$ cat src/rtl/prod_acc_pkg.sv
// Shared types and default sizing for the product accumulator.
// Optional saturation build: define PROD_ACC_SAT_EN.
package prod_acc_pkg;

    localparam int DEF_PROD_W = 8;
    localparam int DEF_LEN_W  = 4;
    localparam int DEF_ACC_W  = 11;

    typedef enum logic [1:0] {
        ST_IDLE  = 2'd0,
        ST_ACCUM = 2'd1,
        ST_DONE  = 2'd2
    } prod_acc_state_t;

endpackage

$ cat src/rtl/prod_acc_add.sv
// Combinational accumulator adder: acc + zero-extended product.
// Under PROD_ACC_SAT_EN the result clamps at all-ones and reports the clamp.
module prod_acc_add #(
    parameter int ACC_W  = 11,
    parameter int PROD_W = 8
) (
    input  logic [ACC_W-1:0]  a,
    input  logic [PROD_W-1:0] b,
    output logic [ACC_W-1:0]  sum
`ifdef PROD_ACC_SAT_EN
    ,
    output logic              clamped
`endif
);

`ifdef PROD_ACC_SAT_EN
    logic [ACC_W:0] full;

    // The carry-out of a one-bit-wider add is exactly the overflow condition.
    assign full    = {1'b0, a} + (ACC_W+1)'(b);
    assign clamped = full[ACC_W];
    assign sum     = clamped ? '1 : full[ACC_W-1:0];
`else
    assign sum = a + ACC_W'(b);
`endif

endmodule

$ cat src/rtl/prod_accumulator.sv
// Sums a batch of unsigned products from a valid/ready stream and holds the
// total on a valid/ready output. Saturating build: define PROD_ACC_SAT_EN.
module prod_accumulator
    import prod_acc_pkg::*;
#(
    parameter int PROD_W = DEF_PROD_W,
    parameter int LEN_W  = DEF_LEN_W,
    parameter int ACC_W  = DEF_ACC_W
) (
    input  logic              clk,
    input  logic              rst,
    input  logic              start,
    input  logic [LEN_W-1:0]  len,
    input  logic              in_valid,
    output logic              in_ready,
    input  logic [PROD_W-1:0] in_prod,
    output logic              out_valid,
    input  logic              out_ready,
    output logic [ACC_W-1:0]  out_sum,
    output logic              busy
`ifdef PROD_ACC_SAT_EN
    ,
    output logic              ovf
`endif
);

    prod_acc_state_t  state_q, state_d;
    logic [ACC_W-1:0] acc_q;
    logic [ACC_W-1:0] add_sum;
    logic [LEN_W-1:0] cnt_q;
    logic [LEN_W-1:0] len_q;
    logic             start_ok;
    logic             accept;
    logic             last_beat;

    assign start_ok  = (state_q == ST_IDLE) && start;
    assign accept    = (state_q == ST_ACCUM) && in_valid;
    assign last_beat = accept && (LEN_W'(cnt_q + 1'b1) == len_q);

`ifdef PROD_ACC_SAT_EN
    logic add_clamped;
    logic ovf_q;

    prod_acc_add #(.ACC_W(ACC_W), .PROD_W(PROD_W)) u_add (
        .a       (acc_q),
        .b       (in_prod),
        .sum     (add_sum),
        .clamped (add_clamped)
    );

    always_ff @(posedge clk or negedge rst) begin
        if (!rst) begin
            ovf_q <= 1'b0;
        end else if (start_ok) begin
            ovf_q <= 1'b0;
        end else if (accept && add_clamped) begin
            ovf_q <= 1'b1;
        end
    end

    assign ovf = ovf_q;
`else
    prod_acc_add #(.ACC_W(ACC_W), .PROD_W(PROD_W)) u_add (
        .a   (acc_q),
        .b   (in_prod),
        .sum (add_sum)
    );
`endif

    // NOTE: every output and next-state signal gets a default before the case
    // so no path through this block can infer a latch.
    always_comb begin
        state_d   = state_q;
        in_ready  = 1'b0;
        out_valid = 1'b0;
        unique case (state_q)
            ST_IDLE: begin
                if (start) begin
                    state_d = (len == '0) ? ST_DONE : ST_ACCUM;
                end
            end
            ST_ACCUM: begin
                in_ready = 1'b1;
                if (last_beat) begin
                    state_d = ST_DONE;
                end
            end
            ST_DONE: begin
                out_valid = 1'b1;
                if (out_ready) begin
                    state_d = ST_IDLE;
                end
            end
            default: state_d = ST_IDLE;
        endcase
    end

    // NOTE: sequential state uses non-blocking assignments so every register
    // samples the pre-edge values of the others, independent of block order.
    always_ff @(posedge clk or negedge rst) begin
        if (!rst) begin
            state_q <= ST_IDLE;
            acc_q   <= '0;
            cnt_q   <= '0;
            len_q   <= '0;
        end else begin
            state_q <= state_d;
            if (start_ok) begin
                len_q <= len;
                cnt_q <= '0;
                acc_q <= '0;
            end else if (accept) begin
                cnt_q <= LEN_W'(cnt_q + 1'b1);
                acc_q <= add_sum;
            end
        end
    end

    // The accumulator is frozen outside ACCUM, so it doubles as the held result.
    assign out_sum = acc_q;
    assign busy    = (state_q != ST_IDLE);

endmodule

$ cat config.mk
export PLATFORM = asap7
export DESIGN_NAME = prod_accumulator
export DESIGN_NICKNAME = d
export VERILOG_FILES = /design/src/rtl/prod_acc_pkg.sv /design/src/rtl/prod_acc_add.sv /design/src/rtl/prod_accumulator.sv
export SDC_FILE = /design/constraint.sdc
export NUM_CORES = 1
export LEC_CHECK = 0
export ABC_AREA = 1
export BUFFER_PORTS_ARGS = -buffer_cell BUFx2_ASAP7_75t_R
export CORE_MARGIN = 0.5
export CORE_UTILIZATION = 56
export CORNER = BC
export DETAILED_ROUTE_END_ITERATION = 6
export PLACE_DENSITY_LB_ADDON = 0.2
export SLEW_MARGIN = 20
export SYNTH_ARGS = -nofsm -noshare
export SYNTH_HDL_FRONTEND = slang
export SYNTH_SLANG_ARGS = --single-unit
$ cat constraint.sdc
# times in ps, capacitances in fF
create_clock -name clk -period 230 [get_ports clk]
set_clock_uncertainty 20 [all_clocks]
set_input_delay 46 -clock clk [delete_from_list [all_inputs] [get_ports clk]]
set_output_delay 46 -clock clk [all_outputs]
set_load 0.5 [all_outputs]
# After elaboration in Yosys (flattened, before gate mapping)
# Cells that the tools add are included.
classes:
  muxes: 11
  reduce_logical: 8
  add_sub_neg: 2
  eq_ne: 6
ops:
  columns: ["op", "n"]
  rows:
  - ["$mux W11", 2]
  - ["$add A11 B8 Y11", 1]
  - ["$mux W2", 4]
  - ["$mux W4", 2]
  - ["$ne A2 B2 Y1 const B", 3]
  - ["$pmux W2 S3", 1]
  - ["$add A4 B1 Y4 const B", 1]
  - ["$eq A4 B4 Y1", 1]
  - ["$logic_not A4 Y1", 1]
  - ["$reduce_bool A2 Y1", 2]
  - ["$logic_and A1 B1 Y1", 3]
  - ["$reduce_and A3 Y1", 1]
  - ["$eq A2 B1 Y1 const B", 1]
  - ["$eq A2 B2 Y1 const B", 1]
  - ["$logic_not A2 Y1", 1]
  - ["$mux W1", 2]
totals:
  wordCells: 31
  output_inout_bits: 14
  input_bits: 17
  ff_bits: 21

# Logic depth before layout (Yosys ltp)
logic_depth:
  depth_word: 5
  ltp_mapped: 11
  mapped_depth_nobuf: 11

# Hierarchy
# Synthesis repeated with hierarchy kept, for this count alone.
unflattened:
  cells_unflattened: 212
  area_unflattened_um2: 27.644
modules_own_cells:
  columns: ["module", "seq_area_each_um2", "instances", "cells_per_inst", "area_per_inst_um2"]
  rows:
  - ["prod_accumulator", 7.961, 1, 130, 18.473]
  - ["prod_acc_add", 0.000, 1, 82, 9.171]

# Least setup slack after synthesis
# No wires, ideal clock.
synth_path:
  kind: "flip-flop to flip-flop"
  from: "register acc_q[0], in the netlist out_sum[0]"
  to: "register acc_q[6], in the netlist out_sum[6]"
  path_buffers: 0
  t_required_ps: 195.0
  arrival_time_ps: 183.0
  setup_ps: 15.0
  period_less_slack_ps: 218.0
  slack_ps: 12.0
  stages_incl_launch_ff: 12
  path_cell_list: "DFFASRHQNx1 > INVx2 > NAND2x1 > INVx1 > FAx1 > INVx5 > NAND2x2 > AOI21x1 > NAND2x1 > NAND2x1 > AND2x2 > OAI21x1"
synth_via:
  elab_chain_len: 3
synth_rtl:
  columns: ["element", "line", "rtl"]
  rows:
  - ["start, declared", "prod_accumulator.sv:28", "logic [ACC_W-1:0] acc_q;"]
  - ["start signal, assigned", "prod_accumulator.sv:114", "acc_q <= add_sum;"]
  - ["$add A11 B8 Y11", "prod_acc_add.sv:24", "assign sum = a + ACC_W'(b);"]
  - ["$mux W11", "prod_accumulator.sv:112", "end else if (accept) begin"]
  - ["$mux W11", "prod_accumulator.sv:108", "if (start_ok) begin"]
# No other way between the ends. The select of a mux whose other input is x is not followed.
# A chain may end at the register's enable or synchronous reset.

# Worst setup path in the final report
layout_path:
  from: "register acc_q[0], in the netlist out_sum[0]"
  to: "register acc_q[10], in the netlist out_sum[10]"
# Same word-level chain as after synthesis.

==> impl_metrics.py <==
metrics = {
    "job": {
        "drv_cap": 0,
    },
    "grt": {
        "grt_pass1_wl_um": 665,
        "overflow": 0,
        "grt_usage_pct": 10.15,
        "grt_pass1_vias": 1624,
        "grt_max_degree": 22,
    },
    "pwr": {
        "power.total_mw": 0.8919,
        "ir_worst_vdd_uv": 9276,
        "p_per_area_nw_per_um2": 32230,
        "total_leakage_power_nw": 13.96,
    },
    "setup_path": {
        "crit_buf_inv": 4,
        "path_delay_family": "compound AO/OA/AOI/OAI gates",
        "arrival_ps": 232,
        "cp.required_ps": 242,
        "cpMostUsedCell": "AOI21x1",
        "cp_slowest_cell": "DFFASRHQNx1",
        "cp-startpoint": "out_sum[0]",
        "cp-end-kind": "register",
        "reg2reg_from": "out_sum[0]",
        "path_max_fanout": 4,
        "crit_path_start_kind": "register",
        "cp_cell_sequence": "INVx2 -> NAND2x1 -> INVx1 -> FAx1 -> INVx5 -> NAND2x2 -> AOI21x1 -> AOI21x1 -> INVx3 -> AOI21x1 -> NOR2x2",
        "critPathKind": "reg2reg",
        "max_stage_delay_ps": 46,
    },
    "detailed_routing": {
        "avgRoutedWirePerCell_um": 1.373,
        "wl_um": 383,
        "ant_nets": 0,
        "drc": 0,
        "drtIter0Drc": 14,
        "vias_per_cell": 5.738,
        "vias": 1601,
        "first_pass_iters": 2,
    },
    "final_layout": {
        "diodes": 0,
        "regArea_um2": 7.961,
        "fill_cells": 200,
        "syn_to_final_growth_pct": 22.92,
        "drive_gt1_share_pct": 36.05,
        "final_cell_area_um2": 27.67,
        "multiInputGateArea_um2": 12.25,
        "fin_nets": 252,
    },
    "clocking": {
        "clock-sinks": 21,
        "cts_resized": 0,
        "clk_path_buf_depth": 2,
        "cts_buffers": 3,
        "clockRootBuffer": "BUFx2",
        "worstSkewPairLatency_ps": 35,
        "cts_tree": "done",
        "htreeDepth": 1,
        "hold_buffers": 1,
        "postCtsSetupBuffers": 0,
        "cts.clk_slew.worst_paths_ps": 26,
    },
    "synthesis": {
        "synthTopCellsByCount": "INVx1 (23), DFFASRHQNx1 (21), NAND2x1 (18), NOR2x1 (18), OAI21x1 (13)",
        "syn_avg_cell_area_um2": 0.1301,
        "synth_ff_type": "DFFASRHQNx1",
        "synth_cell_types": 31,
        "yosysSeqAreaShare_pct": 35.36,
        "yosys.cell_count.top_type": "INVx1",
        "syn_inst": 173,
        "ys_ff_latch": 21,
        "synthArstFlopShare_pct": 100.0,
        "yosysWarnings": 1,
        "netlist.area_leader.share_pct": 35.36,
        "synth_top_cell_by_area": "DFFASRHQNx1",
        "synth.area.top_cells": "DFFASRHQNx1 (35%), NAND2x1 (7.0%), NOR2x1 (7.0%), OAI21x1 (6.7%), AOI21x1 (5.2%)",
        "netlist_area_um2": 22.51,
    },
    "die": {
        "fp.dieH_um": 7.340,
        "io_pins": 31,
        "die_w_um": 7.340,
        "die-area_um2": 53.88,
        "core_region_area_um2": 38.90,
        "initial_utilization_pct": 57.87,
        "rows": 23,
    },
    "placed_design": {
        "routabilityCongestion": 0.4944,
        "dpl-instance-area_um2": 27.31,
        "hpwl_um": 316.1,
        "port_buffers": 30,
    },
    "sta": {
        "tns_ps": 0,
        "rsz0062_at_grt": "no",
        "fin_crit_ps": 220.3,
        "fin_crit_sh_pct": 95.80,
        "worst_pin_slew_ps": 70.12,
        "relSlewSlack_pct": 78.09,
        "hold_ws_ps": 2.086,
        "drv_slew": 0,
        "finalHoldViolations": 0,
        "clock.fmax_mhz": 4539,
        "finalSetupViolCount": 0,
    },
    "worst_hold_path": {
        "min_path_type": "in2reg",
        "hold_start": "len[2]",
    },
    "outcome": {
        "status": "complete, no violations",
    },
}
==> cells by family (layout without fill, tap and decap cells) <==
group	count (synthesis)	after routing	share of synthesized area (%)
buffers and inverters	41	81	10.04
other	1	21	0.1943
XOR/XNOR	11	11	7.902
AND/OR/NAND/NOR	53	53	22.47
AO/OA/AOI/OAI	43	43	21.96
adder cells (fa/ha/maj)	3	3	2.073
flip-flops	21	21	35.36
==> worst reg2reg max path, stage delays in order, from the launching register on <==
cell,delay [ps]
DFFASRHQNx1,46
INVx2,9
NAND2x1,11
INVx1,10
FAx1,33
INVx5,8
NAND2x2,11
AOI21x1,12
AOI21x1,23
INVx3,12
AOI21x1,15
NOR2x2,8
==> placed cells by master (no fill, tap or decap), drive strengths merged, types with 2 or more instances in the layout <==
master,instances
XNOR2,6
AO32,3
AOI21,10
BUF,42
AND2,4
MAJ,2
TIEHI,21
AO21,9
OAI22,4
XOR2,5
AND3,5
DFFASRHQN,21
OAI21,13
INV,39
NOR2,24
NAND2,19
==> routing by layer <==
layer	up-vias	GRT usage (%)	wire length [um]
M7	-	0	0
M6	0	0	0
M5	0	3.800	16
M4	22	1.710	22
M3	76	22.32	208
M2	867	21.46	135
M1	636	-	-
==> per-stage QoR <==
step	worst slack, ps	instances	util, %
3_3_place_gp	6.030	274	70.20
4_1_cts	8.193	279	71.14
3_5_place_dp	2.099	274	70.20
2_1_floorplan	11.96	193	-
6_report	9.669	279	71.14
5_1_grt	1.061	279	71.14
==> flip-flops by register name, summed over array words and instances (netlist names) <==
register  cells
cnt_q         4
state_q       2
len_q         4
out_sum      11
==> cell type report <==
type	count	area share, %
clock buffer	4	1.054
timing repair buffer	38	10.38
tap	46	4.847
inverter	39	7.376
sequential	21	28.77
multi-input combinational	110	44.26
tie	21	3.319
==> final timing paths <==
path / endpoint / slack (ps) / cells past startpoint
worst min register to register: cnt_q[3] / 20 / 1
min in group asynchronous: out_sum[4] / 8 / 2
max in group asynchronous: len_q[2] / 166 / 2
worst max register to register: out_sum[10] / 10 / 11
worst max-delay path: out_sum[10] / 10 / 11
worst min-delay path: len_q[2] / 2 / 2
==> where the power goes <==
part           internal, mW  total, mW  switching (mW)
registers             0.199      0.252          0.0529
logic                 0.262      0.574           0.313
clock network        0.0233     0.0655          0.0422
total                 0.484      0.892           0.408
Power figures use the tool's default switching activity.
